File: config.mk
export PLATFORM = asap7
export DESIGN_NAME = hrm_ctrl
export DESIGN_NICKNAME = d
export VERILOG_FILES = /design/src/rtl/hrm_ctrl_pkg.sv /design/src/rtl/hrm_ctrl_decode.sv /design/src/rtl/hrm_ctrl.sv
export SDC_FILE = /design/constraint.sdc
export NUM_CORES = 1
export LEC_CHECK = 0
export BUFFER_PORTS_ARGS = -buffer_cell BUFx2_ASAP7_75t_R
export CAP_MARGIN = 20
export CORE_MARGIN = 2
export CORE_UTILIZATION = 35
export CORNER = BC
export CTS_CLUSTER_DIAMETER = 30
export DETAILED_ROUTE_END_ITERATION = 8
export PLACE_DENSITY = 0.73
export SLEW_MARGIN = 20
export SYNTH_ARGS = -nofsm -noshare
export SYNTH_HDL_FRONTEND = slang
export SYNTH_SLANG_ARGS = --single-unit
File: constraint.sdc
# times in ps, capacitances in fF
create_clock -name clk -period 155 [get_ports clk]
set_clock_uncertainty 20 [all_clocks]
set_input_delay 15.5 -clock clk [delete_from_list [all_inputs] [get_ports clk]]
set_output_delay 15.5 -clock clk [all_outputs]
set_load 3 [all_outputs]
File: src/rtl/hrm_ctrl_pkg.sv
// Shared constants for the HRM control unit: opcodes, FSM state codes,
// datapath select codes and the decoded-instruction record.
package hrm_ctrl_pkg;

    localparam int OPW_DEF = 4;
    localparam int DW_DEF  = 8;

    localparam logic [3:0] OP_INBOX    = 4'h0;
    localparam logic [3:0] OP_OUTBOX   = 4'h1;
    localparam logic [3:0] OP_COPYFROM = 4'h2;
    localparam logic [3:0] OP_COPYTO   = 4'h3;
    localparam logic [3:0] OP_ADD      = 4'h4;
    localparam logic [3:0] OP_SUB      = 4'h5;
    localparam logic [3:0] OP_BUMPUP   = 4'h6;
    localparam logic [3:0] OP_BUMPDN   = 4'h7;
    localparam logic [3:0] OP_JUMP     = 4'h8;
    localparam logic [3:0] OP_JUMPZ    = 4'h9;
    localparam logic [3:0] OP_JUMPN    = 4'hA;
    localparam logic [3:0] OP_HALT     = 4'hF;

    localparam logic [3:0] ST_FETCH    = 4'd0;
    localparam logic [3:0] ST_DECODE   = 4'd1;
    localparam logic [3:0] ST_FETCH_OP = 4'd2;
    localparam logic [3:0] ST_ADDR     = 4'd3;
    localparam logic [3:0] ST_INDIR    = 4'd4;
    localparam logic [3:0] ST_EXEC     = 4'd5;
    localparam logic [3:0] ST_STORE    = 4'd6;
    localparam logic [3:0] ST_BRANCH   = 4'd7;
    localparam logic [3:0] ST_WAIT_IN  = 4'd8;
    localparam logic [3:0] ST_WAIT_OUT = 4'd9;
    localparam logic [3:0] ST_HALT     = 4'd10;

    localparam logic [1:0] MUXR_INBOX = 2'd0;
    localparam logic [1:0] MUXR_MEM   = 2'd1;
    localparam logic [1:0] MUXR_ALU   = 2'd2;

    localparam logic MUXAR_OPND = 1'b0;
    localparam logic MUXAR_MEM  = 1'b1;

    localparam logic [1:0] ALU_ADD  = 2'd0;
    localparam logic [1:0] ALU_SUB  = 2'd1;
    localparam logic [1:0] ALU_INC  = 2'd2;
    localparam logic [1:0] ALU_DEC  = 2'd3;

    typedef struct packed {
        logic needs_op;
        logic is_jump;
        logic is_mem;
        logic is_alu;
        logic is_bump;
        logic indirect;
        logic illegal;
    } decode_t;

endpackage

File: src/rtl/hrm_ctrl_decode.sv
// Combinational classification of the latched instruction byte.
module hrm_ctrl_decode
    import hrm_ctrl_pkg::*;
#(
    parameter int OPW = 4
) (
    input  logic [OPW-1:0] opcode,
    input  logic           ind_bit,
    output decode_t        dec
);

    always_comb begin
        dec          = '0;
        dec.is_mem   = (opcode >= OP_COPYFROM) && (opcode <= OP_BUMPDN);
        dec.is_alu   = (opcode == OP_ADD) || (opcode == OP_SUB);
        dec.is_bump  = (opcode == OP_BUMPUP) || (opcode == OP_BUMPDN);
        dec.is_jump  = (opcode >= OP_JUMP) && (opcode <= OP_JUMPN);
        dec.needs_op = dec.is_mem || dec.is_jump;
        // The indirect bit only means something for memory-addressing ops.
        dec.indirect = ind_bit && dec.is_mem;
        dec.illegal  = (opcode > OP_JUMPN) && (opcode != OP_HALT);
    end

endmodule

File: src/rtl/hrm_ctrl.sv
// HRM CPU control FSM: fetch, decode, operand/indirect resolution, execute,
// plus INBOX/OUTBOX handshakes. Strobe outputs are combinational from state.
module hrm_ctrl
    import hrm_ctrl_pkg::*;
#(
    parameter int OPW = 4,
    parameter int DW  = 8
) (
    input  logic          clk,
    input  logic          rst,
    input  logic [DW-1:0] instr,
    input  logic          r_zero,
    input  logic          r_neg,
    input  logic          inbox_empty,
    input  logic          outbox_full,
    output logic          wIR,
    output logic          wOP,
    output logic          wAR,
    output logic          muxAR,
    output logic          wPC,
    output logic          branch,
    output logic          ijump,
    output logic          aluFlag,
    output logic          wR,
    output logic [1:0]    muxR,
    output logic [1:0]    aluCtl,
    output logic          wM,
    output logic          inbox_rd,
    output logic          outbox_wr,
    output logic          halted,
    output logic          illegal
);

    logic [3:0]     state_reg, state_next;
    logic [OPW-1:0] opcode_reg;
    logic           ind_reg;
    logic           illegal_reg;
    decode_t        dec;

    logic wir_c, wop_c, war_c, muxar_c, wpc_c, branch_c, ijump_c, aluflag_c;
    logic wr_c, wm_c, inbox_rd_c, outbox_wr_c;
    logic [1:0] muxr_c, aluctl_c;

    logic unused_bits;
    assign unused_bits = ^instr[DW-OPW-2:0];

    hrm_ctrl_decode #(.OPW(OPW)) u_decode (
        .opcode  (opcode_reg),
        .ind_bit (ind_reg),
        .dec     (dec)
    );

    // The controller keeps its own copy of the opcode: once PC advances,
    // instr shows the operand byte, not the instruction.
    always_ff @(posedge clk) begin
        if (rst) begin
            state_reg   <= ST_FETCH;
            opcode_reg  <= '0;
            ind_reg     <= 1'b0;
            illegal_reg <= 1'b0;
        end else begin
            state_reg <= state_next;
            if (state_reg == ST_FETCH) begin
                opcode_reg <= instr[DW-1:DW-OPW];
                ind_reg    <= instr[DW-OPW-1];
            end
            if (state_reg == ST_DECODE && dec.illegal) begin
                illegal_reg <= 1'b1;
            end
        end
    end

    always_comb begin
        state_next  = state_reg;
        wir_c       = 1'b0;
        wop_c       = 1'b0;
        war_c       = 1'b0;
        muxar_c     = MUXAR_OPND;
        wpc_c       = 1'b0;
        branch_c    = 1'b0;
        ijump_c     = 1'b0;
        aluflag_c   = 1'b0;
        wr_c        = 1'b0;
        muxr_c      = MUXR_INBOX;
        aluctl_c    = ALU_ADD;
        wm_c        = 1'b0;
        inbox_rd_c  = 1'b0;
        outbox_wr_c = 1'b0;

        case (state_reg)
            ST_FETCH: begin
                wir_c      = 1'b1;
                wpc_c      = 1'b1;
                state_next = ST_DECODE;
            end
            ST_DECODE: begin
                case (opcode_reg)
                    OP_INBOX:  state_next = ST_WAIT_IN;
                    OP_OUTBOX: state_next = ST_WAIT_OUT;
                    OP_HALT:   state_next = ST_HALT;
                    default:   state_next = dec.illegal ? ST_HALT : ST_FETCH_OP;
                endcase
            end
            ST_FETCH_OP: begin
                wop_c = dec.needs_op;
                // Jumps leave PC on the operand byte so a not-taken branch
                // can step over it with a plain increment.
                wpc_c      = dec.is_mem;
                state_next = dec.is_jump ? ST_BRANCH : ST_ADDR;
            end
            ST_ADDR: begin
                war_c      = 1'b1;
                muxar_c    = MUXAR_OPND;
                state_next = dec.indirect ? ST_INDIR : ST_EXEC;
            end
            ST_INDIR: begin
                war_c      = 1'b1;
                muxar_c    = MUXAR_MEM;
                state_next = ST_EXEC;
            end
            ST_EXEC: begin
                state_next = ST_FETCH;
                case (opcode_reg)
                    OP_COPYFROM: begin
                        wr_c   = 1'b1;
                        muxr_c = MUXR_MEM;
                    end
                    OP_COPYTO: wm_c = 1'b1;
                    OP_ADD, OP_SUB, OP_BUMPUP, OP_BUMPDN: begin
                        wr_c     = 1'b1;
                        muxr_c   = MUXR_ALU;
                        aluctl_c = opcode_reg[1:0];
                        if (dec.is_bump) state_next = ST_STORE;
                    end
                    default: ;
                endcase
            end
            ST_STORE: begin
                wm_c       = 1'b1;
                state_next = ST_FETCH;
            end
            ST_BRANCH: begin
                wpc_c    = 1'b1;
                branch_c = 1'b1;
                ijump_c  = (opcode_reg == OP_JUMP);
                if (opcode_reg == OP_JUMPZ) aluflag_c = r_zero;
                if (opcode_reg == OP_JUMPN) aluflag_c = r_neg;
                state_next = ST_FETCH;
            end
            ST_WAIT_IN: begin
                if (!inbox_empty) begin
                    inbox_rd_c = 1'b1;
                    wr_c       = 1'b1;
                    muxr_c     = MUXR_INBOX;
                    state_next = ST_FETCH;
                end
            end
            ST_WAIT_OUT: begin
                if (!outbox_full) begin
                    outbox_wr_c = 1'b1;
                    state_next  = ST_FETCH;
                end
            end
            ST_HALT: state_next = ST_HALT;
            default: state_next = ST_FETCH;
        endcase
    end

    // Reset suppresses every strobe so an aborted instruction has no side effect.
    assign wIR       = wir_c       && !rst;
    assign wOP       = wop_c       && !rst;
    assign wAR       = war_c       && !rst;
    assign muxAR     = muxar_c     && !rst;
    assign wPC       = wpc_c       && !rst;
    assign branch    = branch_c    && !rst;
    assign ijump     = ijump_c     && !rst;
    assign aluFlag   = aluflag_c   && !rst;
    assign wR        = wr_c        && !rst;
    assign muxR      = rst ? 2'd0 : muxr_c;
    assign aluCtl    = rst ? 2'd0 : aluctl_c;
    assign wM        = wm_c        && !rst;
    assign inbox_rd  = inbox_rd_c  && !rst;
    assign outbox_wr = outbox_wr_c && !rst;
    assign halted    = (state_reg == ST_HALT);
    assign illegal   = illegal_reg;

endmodule

# Word-level counts from Yosys, hierarchy flattened
# Index checks and enable logic that the tools add are counted.
# totals
out_inout_bits,18
word_cells,93
ff_bits,10
input_bits,14
# classes
n_eq_ne,24
n_mux,33
n_lt_le_gt_ge,5
reduce_logical,27
# op_table
cell,n
$pmux 4 s9,1
$eq 4x3->1 const B,8
$eq 4x4->1 const B,7
$logic_and 1x1->1,17
$eq 4x2->1 const B,4
$mux 1,16
$mux 4,3
$pmux 4 s3,1
$mux 2,5
$mux 3,3
$eq 4x1->1 const B,2
$logic_not 4->1,2
$pmux 1 s2,3
$reduce_or 5->1,1
$ge 4x2->1 const B,1
$ge 4x4->1 const B,1
$gt 4x4->1 const B,1
$le 4x3->1 const B,1
$le 4x4->1 const B,1
$ne 2x2->1 const B,2
$ne 4x4->1 const B,1
$pmux 2 s2,1
$reduce_or 2->1,2
$reduce_or 4->1,1
3 further kinds,4

# Depth between registers and ports, before layout
# Gate-level depths: netlist of run 1.
# depth
depth_word,5
ltp_mapped,6
mapped_depth_nobuf,4

# By module
# A second synthesis of run 1 with hierarchy kept.
# unflattened
hier_cells,118
area_unflattened_um2,13.559
# by_module_without_submodules
mod,cells_per_inst,area_each_um2,seq_area_each_um2,instances
hrm_ctrl,106,12.218,2.916,1
hrm_ctrl_decode,12,1.341,0.000,1

# Least setup slack after synthesis of run 1
# No wires, ideal clock.
# synth_timing
path_kind,register to output
start,register state_reg[0]
end,output port ijump
path_stages_with_launch,5
n_path_buf,1
path_slack_ps,-23.3
t_required_ps,119.5
t_arrival_ps,142.8
cell_sequence,DFFHQNx1 BUFx2 OR5x1 NOR3x1 AND3x1
# synth_via
elab_chain_len,3
# synth_rtl
item,line,text
start: declaration,hrm_ctrl.sv:34,"logic [3:0] state_reg, state_next;"
start signal: assignment,hrm_ctrl.sv:62,state_reg <= state_next;
$eq 4x3->1,hrm_ctrl.sv:90,case (state_reg)
$mux 1,hrm_ctrl.sv:90,
$logic_and 1x1->1,hrm_ctrl.sv:176,assign ijump = ijump_c && !rst;
end: declaration,hrm_ctrl.sv:22,"output logic ijump,"
# No other way between the ends.

# Final worst setup path of run 1
# layout_timing
start,register state_reg[0]
end,output port wR
# layout_via
elab_chain_len,3
word_cells_on_any_way,4
classes_between,eq/ne: 2; mux: 1; reduce/logical: 1
# layout_rtl
item,line,text
$eq 4x4->1 / $eq 4x3->1 (equally long branches),hrm_ctrl.sv:90,
$pmux 1 s2 (*),hrm_ctrl.sv:90,
$logic_and 1x1->1 (*),hrm_ctrl.sv:178,assign wR = wr_c && !rst;
end: declaration,hrm_ctrl.sv:24,"output logic wR,"
# Mark *: on every way between the ends. The rest lies on a longest branch, timed or not.

==> metrics.txt, run 1 <==
vias in the first global route=1,271; Multi-input gate area=8.16 sq um; Cell variety after synth=34; clock root cell=BUFx2; Synth Instances=106; final core utilization=64.3%; Clock Pin Slew Worst Setup and Hold Paths=16 ps; post-synthesis adder-cell area fraction=0%; antenna-violating nets left=0; post-placement cell count=199; Worst Hold Path Cells=3; Crit path arrival time=175 ps; power density cells=54,000 nW/um^2; Syn Area/Cell=0.119 sq um; die footprint=99.8 sq um; FF/Latch Area=2.95 sq um; via count=1,379; fillcell total=160; Layout area overhead=72.3%; CTS buffer count=3; Die W=9.99 um; syn_nets=120; Clock Tree Buf Depth=2; final hold violations=0; worst slew pin tran=33.8 ps; Row Count=21; register bit total from synthesis=10; Crit Path Class=reg -> out; RSZ-0062 raised after global routing=true; post-route minimum period=211 ps; final setup fails=27; compound-cell area share of the yosys netlist=24.5%; Final Non-Filler Cells=225; crit-path max FO=5; VDD IR max=13.0 mV; Initial Utilization=37.3%; Ports=32; Slew Limit Fails=0; global placer's final weighted congestion=0.490; clock sink count=10; Hold Path Class=in -> reg; DR WL/cell=1.77 um; synthesized area=12.6 sq um; drt drc=0; port bufs=28; post-synthesis xor/xnor area fraction=0%; worst path required time=120 ps; Routed Wire Length=399 um; relative slew slack=89.4%; drt first pass iters=2; # H-tree levels=1; first-pass GRT wire length=588 um; simple-gate share of the synthesized area=38.1%; Critical Path Start Type=flop; clock latency on the worst-skew pair=31 ps; largest family of logic cells by synthesized area=simple AND/OR/NAND/NOR gates; failing checks=setup timing; share of layout cells above drive strength 1=66.7%; core area=33.7 sq um; Final HPWL DP=279 um; Hold Slack=1.22 ps; yosys warns=1; setup ws final=-55.9 ps; final net count=198; n_diodes=0; GRT Residual Overflow=0; R2R cell count=6; Worst Setup End Kind=output pin; Tcrit/Tclk final=136%; sequential-to-total area share from yosys stat=23.2%; Starting DRT DRC Count=26; fmax=4740 MHz; Max Cap Viol=0; Total GRT Usage=4.46%; LEAKAGE=17.0 nW; Place WS=-24.8 ps; via/cell ratio=6.13; pin count of the biggest net entering global routing=11; Die Ht=9.99 um; TritonCTS clock tree=built; status=finished with violations
-- cells in the mapped netlist --
| library cell | number | area share [%] |
|---|---|---|
| INVx1 | 12 | 4.2 |
| AND3x1 | 10 | 7.0 |
| DFFHQNx1 | 10 | 23 |
| NAND2x1 | 8 | 5.6 |
| OA211x2 | 7 | 6.5 |
| AND4x1 | 6 | 4.9 |
| BUFx2 | 5 | 2.9 |
| AO21x1 | 4 | 2.8 |
| OR3x1 | 4 | 2.8 |
| AND2x2 | 3 | 2.1 |
| AOI211x1 | 3 | 4.2 |
| AOI21x1 | 3 | 2.8 |
| OA21x2 | 3 | 2.4 |
| OR4x1 | 3 | 2.4 |
| AND2x4 | 2 | 2.3 |
| BUFx3 | 2 | 1.4 |
| OA22x2 | 2 | 2.3 |
| OR2x2 | 2 | 1.4 |
| OR5x1 | 2 | 1.9 |
| AND3x2 | 1 | 0.81 |
| AND4x2 | 1 | 0.93 |
| AND5x2 | 1 | 2.3 |
| AO32x1 | 1 | 0.93 |
| AOI221x1 | 1 | 1.6 |
| BUFx12f | 1 | 2.1 |
| BUFx4f | 1 | 0.93 |
| BUFx6f | 1 | 1.2 |
| INVx2 | 1 | 0.46 |
| INVx8 | 1 | 1.2 |
| NOR2x1 | 1 | 0.70 |
| NOR3x1 | 1 | 1.3 |
| OAI21x1 | 1 | 0.93 |
| OR3x2 | 1 | 0.81 |
| OR4x2 | 1 | 0.93 |
-- where the power goes --
group / total [mW] / switching (mW) / internal [mW]
logic: 0.881 / 0.390 / 0.491
registers: 0.209 / 0.0390 / 0.170
clock network: 0.0805 / 0.0390 / 0.0415
-- final timing paths --
path / slack (ps) / to / from
worst min-delay path: 1 / state_reg[2]$_SDFFE_PP0P_ / rst
worst min register to register: 27 / illegal$_SDFFE_PP0P_ / illegal$_SDFFE_PP0P_
worst max register to register: -40 / state_reg[1]$_SDFFE_PP0P_ / state_reg[0]$_SDFFE_PP0P_
worst max-delay path: -56 / wR / state_reg[0]$_SDFFE_PP0P_
-- cell families (layout without fill, tap and decap cells) --
group | count (synthesis) | count (layout)
compound gates | 25 | 25
buf+inv | 24 | 101
flops | 10 | 10
simple gates | 47 | 47
-- cells in the final DEF (no fill, tap or decap), types with 2 or more instances in the layout --
cell / instances
INVx1: 11
OR3x1: 4
NAND2x1: 6
AND2x4: 2
OA21x2: 3
BUFx3: 39
INVx2: 2
DFFHQNx2: 2
OA22x2: 2
OR4x1: 3
AND3x1: 8
DFFHQNx1: 8
AO21x1: 4
AOI21x1: 3
AOI211x1: 3
AND4x2: 2
AND4x1: 5
NAND2x2: 2
BUFx4f: 2
OA211x2: 7
BUFx6f: 19
OR5x1: 2
BUFx2: 26
AND3x2: 3
AND2x2: 3
-- metal layers --
layer	share of wire, %	track usage [%]	up-vias	wire length (um)
M1	-	-	536	-
M2	35	9.43	710	141
M3	48	8.78	119	191
M4	12	1.14	14	47
M5	4.8	2.26	0	19
M6	0	0	0	0
M7	0	0	-	0
-- critical path, stage by stage, from the launching register on --
cell	delay, ps
DFFHQNx2	53
INVx2	12
AND4x1	25
AND4x2	27
OR3x2	14
BUFx6f	12
-- through the flow --
| step | power, mW | area (sq um) | setup TNS [ps] |
|---|---|---|---|
| after floorplan | 0.700 | 12.8 | -122 |
| after global placement | 0.880 | 17.9 | -460 |
| after detailed placement | 0.884 | 17.9 | -485 |
| after CTS | 1.05 | 20.6 | -1055 |
| after global routing | 1.20 | 21.7 | -1145 |
| final | 1.17 | 21.7 | -1042 |
-- repair_timing --
item,CTS,global route
hold buffers,12,0
endpoints found under the setup margin,27,27
gates cloned,0,1
hold endpoints to repair,6,0
gates resized for setup,29,22
pin swaps,16,20
setup buffers,7,5
-- final cells by class --
type / count / share of cell area [%]
Clock buffer: 4 / 1.55
Sequential cell: 10 / 13.6
Timing Repair Buffer: 83 / 38.0
Multi-Input combinational cell: 72 / 37.7
Tap cell: 42 / 5.66
Inverter: 14 / 3.43
(Power assumes the default switching activity.)
==> inputs of run 2 (changes only) <==
- HOLD_SLACK_MARGIN: unset -> 12.0
- PLACE_DENSITY: 0.73 -> 0.71
- SLEW_MARGIN: 20 -> 0
- clock period: 155 -> 260 ps (I/O delays scaled with it)
==> metrics.txt, run 2 (synthesized netlist as in run 1, its figures left out) <==
Worst Setup End Kind=output pin; Total GRT Usage=3.74%; clock sink count=10; vias in the first global route=1,071; crit-path max FO=10; first-pass GRT wire length=497 um; final net count=160; Crit Path Class=reg -> out; final hold violations=0; Slew Limit Fails=0; RR Endpoint=state_reg[1]$_SDFFE_PP0P_; Crit path arrival time=201 ps; pin count of the biggest net entering global routing=17; CTS buffer count=3; Die Ht=9.99 um; LEAKAGE=9.86 nW; RSZ-0062 raised after global routing=false; Crit path max-delay family=simple AND/OR/NAND/NOR gates; Final HPWL DP=239 um; WHS Endpoint=state_reg[1]$_SDFFE_PP0P_; CP Buf/Inv Count=2; die footprint=99.8 sq um; Row Count=21; CP max stage delay=57 ps; Initial Utilization=37.3%; drt first pass iters=3; clock latency on the worst-skew pair=30 ps; Routed Wire Length=306 um; DR WL/cell=1.64 um; VDD IR max=4.73 mV; Hold Slack=12.3 ps; global placer's final weighted congestion=0.494; slowest stage cell, crit path=DFFHQNx1; post-placement cell count=168; most frequent cells in the layout=BUFx2, INVx1, AND3x1, DFFHQNx1, NAND2x1; Clock Pin Slew Worst Setup and Hold Paths=15 ps; via/cell ratio=6.04; drt drc=0; core area=33.7 sq um; n_diodes=0; TritonCTS clock tree=built; sum of negative setup slack=0 ps; status=finished, final reports clean; Die W=9.99 um; R2R cell count=4; antenna-violating nets left=0; min-delay src=rst; post-route minimum period=247 ps; CP cell instances=BUFx3 > OR5x1 > NOR3x1 > AND3x1 > BUFx2; Starting DRT DRC Count=26; worst slew pin tran=86.0 ps; # H-tree levels=1; final setup fails=0; via count=1,129; clock root cell=BUFx2; share of layout cells above drive strength 1=51.7%; relative slew slack=73.1%; power density cells=28,500 nW/um^2; Worst path depth=5; Worst Hold Path Cells=3; Layout area overhead=30.3%; most common cell after layout, fill and taps aside=BUFx2; Final Non-Filler Cells=187; Hold Path Class=in -> reg; RR Startpoint=state_reg[1]$_SDFFE_PP0P_; GRT Residual Overflow=0; Max Cap Viol=0; Tcrit/Tclk final=94.9%; Ports=32; port bufs=28; R2R setup slack=53 ps; Clock Tree Buf Depth=2; Critical Path Start Type=flop; worst path required time=214 ps; fmax=4050 MHz; cts repair resizes=0; post-CTS setup buffers=0
==> run 2: what timing repair did <==
action / in CTS / in global routing
endpoints found under the setup margin: 0 / 0
hold buffers: 15 / 0
endpoints found under the hold margin: 10 / 0
==> run 2: metrics by stage <==
stage / utilization, % / cell area [sq um] / power [mW] / setup slack, ps
5_1_grt: 48.6 / 16.4 / 0.483 / 7.73
6_report: 48.6 / 16.4 / 0.466 / 13.4
2_1_floorplan: - / 12.6 / 0.401 / 71.2
3_3_place_gp: 44.4 / 14.9 / 0.410 / 48.5
3_5_place_dp: 44.4 / 14.9 / 0.412 / 47.8
4_1_cts: 48.6 / 16.4 / 0.465 / 13.5
==> run 2: worst max path at each step <==
stage / from / endpoint / slack [ps]
4_1_cts: state_reg[0]$_SDFFE_PP0P_ / ijump / 14
6_report: state_reg[0]$_SDFFE_PP0P_ / ijump / 13
5_1_grt: state_reg[0]$_SDFFE_PP0P_ / wR / 8
3_3_place_gp: state_reg[0]$_SDFFE_PP0P_ / ijump / 49
3_5_place_dp: state_reg[0]$_SDFFE_PP0P_ / ijump / 48
2_1_floorplan: state_reg[0]$_SDFFE_PP0P_ / ijump / 71
==> run 2: layout make-up <==
cell class / instances / area, sq um
flip-flops and latches: 10 / 2.92
well taps: 42 / 1.22
repair buffers: 45 / 3.31
clock buffers: 4 / 0.335
fillers: 178 / 17.3
inverters: 14 / 0.729
multi-input cells: 72 / 7.86
==> run 2: tightest hold or removal path: stages <==
cell,delay (ps)
BUFx2,10
BUFx2,24
AOI211x1,13
==> run 2: per-layer routing <==
metal / wire length (um) / global-route usage, % / vias up
M4: 28 / 0.856 / 15
M7: 0 / 0 / -
M2: 125 / 8.49 / 570
M3: 133 / 6.71 / 84
M5: 19 / 2.22 / 0
M1: - / - / 460
M6: 0 / 0 / 0
==> run 2: report_power, final <==
part           switching [mW]  internal (mW)  total [mW]
Sequential             0.0516         0.0996       0.151
Clock                  0.0223         0.0247      0.0470
Combinational           0.145          0.124       0.268
==> inputs of run 3 (changes only) <==
- GPL_ROUTABILITY_DRIVEN: unset -> 0
- clock period: 260 -> 270 ps (I/O delays scaled with it)
==> metrics.txt, run 3 (synthesized netlist as in run 1, its figures left out) <==
post-placement cell count=167; sum of negative setup slack=0 ps; Ports=32; FF/Latch Area=2.92 sq um; power density cells=27,600 nW/um^2; # H-tree levels=1; pin count of the biggest net entering global routing=17; clock latency on the worst-skew pair=30 ps; Total GRT Usage=3.92%; worst path required time=223 ps; RR Startpoint=state_reg[1]$_SDFFE_PP0P_; die footprint=99.8 sq um; relative slew slack=73.0%; DR WL/cell=1.71 um; worst setup path end=wR; clock sink count=10; via count=1,115; core area=33.7 sq um; Crit. Startpoint=state_reg[0]$_SDFFE_PP0P_; Multi-input gate area=7.86 sq um; TritonCTS clock tree=built; Initial Utilization=37.3%; worst slew pin tran=86.4 ps; CTS buffer count=3; antenna-violating nets left=0; Crit path arrival time=211 ps; Final HPWL DP=243 um; Worst Setup End Kind=output pin; Max Cap Viol=0; Critical Path Start Type=flop; Clock Pin Slew Worst Setup and Hold Paths=16 ps; VDD IR max=4.37 mV; port bufs=28; n_diodes=0; fmax=3880 MHz; most frequent cells in the layout=BUFx2, INVx1, AND3x1, DFFHQNx1, NAND2x1; first-pass GRT wire length=511 um; Final Non-Filler Cells=185; post-route minimum period=258 ps; final hold violations=0; LEAKAGE=9.73 nW; Layout area overhead=29.0%; final net count=158; drt drc=0; cts repair resizes=0; GRT Residual Overflow=0; final setup fails=0; Die W=9.99 um; Clock Tree Buf Depth=2; post-CTS setup buffers=0; Row Count=21; via/cell ratio=6.03; R2R setup slack=64 ps; status=finished, final reports clean; drt first pass iters=2; most common cell after layout, fill and taps aside=BUFx2; Slew Limit Fails=0; Crit Path Class=reg -> out; R2R cell count=4; fillcell total=187; RSZ-0062 raised after global routing=false; Hold Path Class=in -> reg; Die Ht=9.99 um; Starting DRT DRC Count=37; share of layout cells above drive strength 1=51.0%; vias in the first global route=1,050; Routed Wire Length=316 um; Tcrit/Tclk final=95.6%; crit-path max FO=13; RR Endpoint=state_reg[2]$_SDFFE_PP0P_; clock root cell=BUFx2
[run 3: cell count changes in the layout (fill, tap and decap cells not counted)]
| cell | delta |
|---|---|
| BUFx3 | -1 |
| BUFx2 | -1 |
[run 3: power by group]
group | total (mW) | switching (mW) | internal, mW
Clock | 0.0454 | 0.0216 | 0.0238
Sequential | 0.149 | 0.0533 | 0.0959
Combinational | 0.252 | 0.137 | 0.115
[run 3: critical path, cell delays in order, from the launching register on]
cell and delay (ps):
DFFHQNx1 63, INVx1 33, AND4x1 27, AND4x2 27, OR3x2 13, BUFx2 16
[run 3: routing by layer]
metal  wire length (um)  up-vias  global-route usage, %
M1                    -      456                      -
M2                  134      573                   8.94
M3                  138       71                   7.02
M4                   24       15                  0.978
M5                   19        0                   2.22
M6                    0        0                      0
M7                    0        -                      0
[run 3: final cells by class]
type                       instances  share of cell area (%)
multi-input combinational         72                    48.5
timing repair buffer              43                    19.4
sequential                        10                    18.0
tap                               42                    7.55
inverter                          14                    4.50
clock buffer                       4                    2.07
[run 3: repair_timing]
action	4_1_cts	5_1_grt
endpoints found under the hold margin	10	0
setup endpoints to repair	0	0
hold buffers	14	0
[run 3: how the worst min path moves through the flow]
stage	slack, ps	to	cells past startpoint	from
4_1_cts	13	state_reg[1]$_SDFFE_PP0P_	3	rst
3_5_place_dp	24	state_reg[0]$_SDFFE_PP0P_	2	inbox_empty
2_1_floorplan	8	state_reg[0]$_SDFFE_PP0P_	1	inbox_empty
6_report	13	state_reg[1]$_SDFFE_PP0P_	3	rst
3_3_place_gp	23	state_reg[0]$_SDFFE_PP0P_	2	inbox_empty
5_1_grt	14	state_reg[1]$_SDFFE_PP0P_	3	rst
[run 3: per-stage QoR]
stage,power (mW),util (%),hold slack (ps),setup slack [ps],area [sq um]
after floorplan,0.386,-,8.01,80.2,12.6
after global placement,0.391,44.1,23.1,48.7,14.9
after detailed placement,0.394,44.1,23.9,47.2,14.9
after CTS,0.445,48.1,13.1,12.5,16.2
after global routing,0.464,48.1,14.0,4.51,16.2
final,0.447,48.1,13.4,11.9,16.2
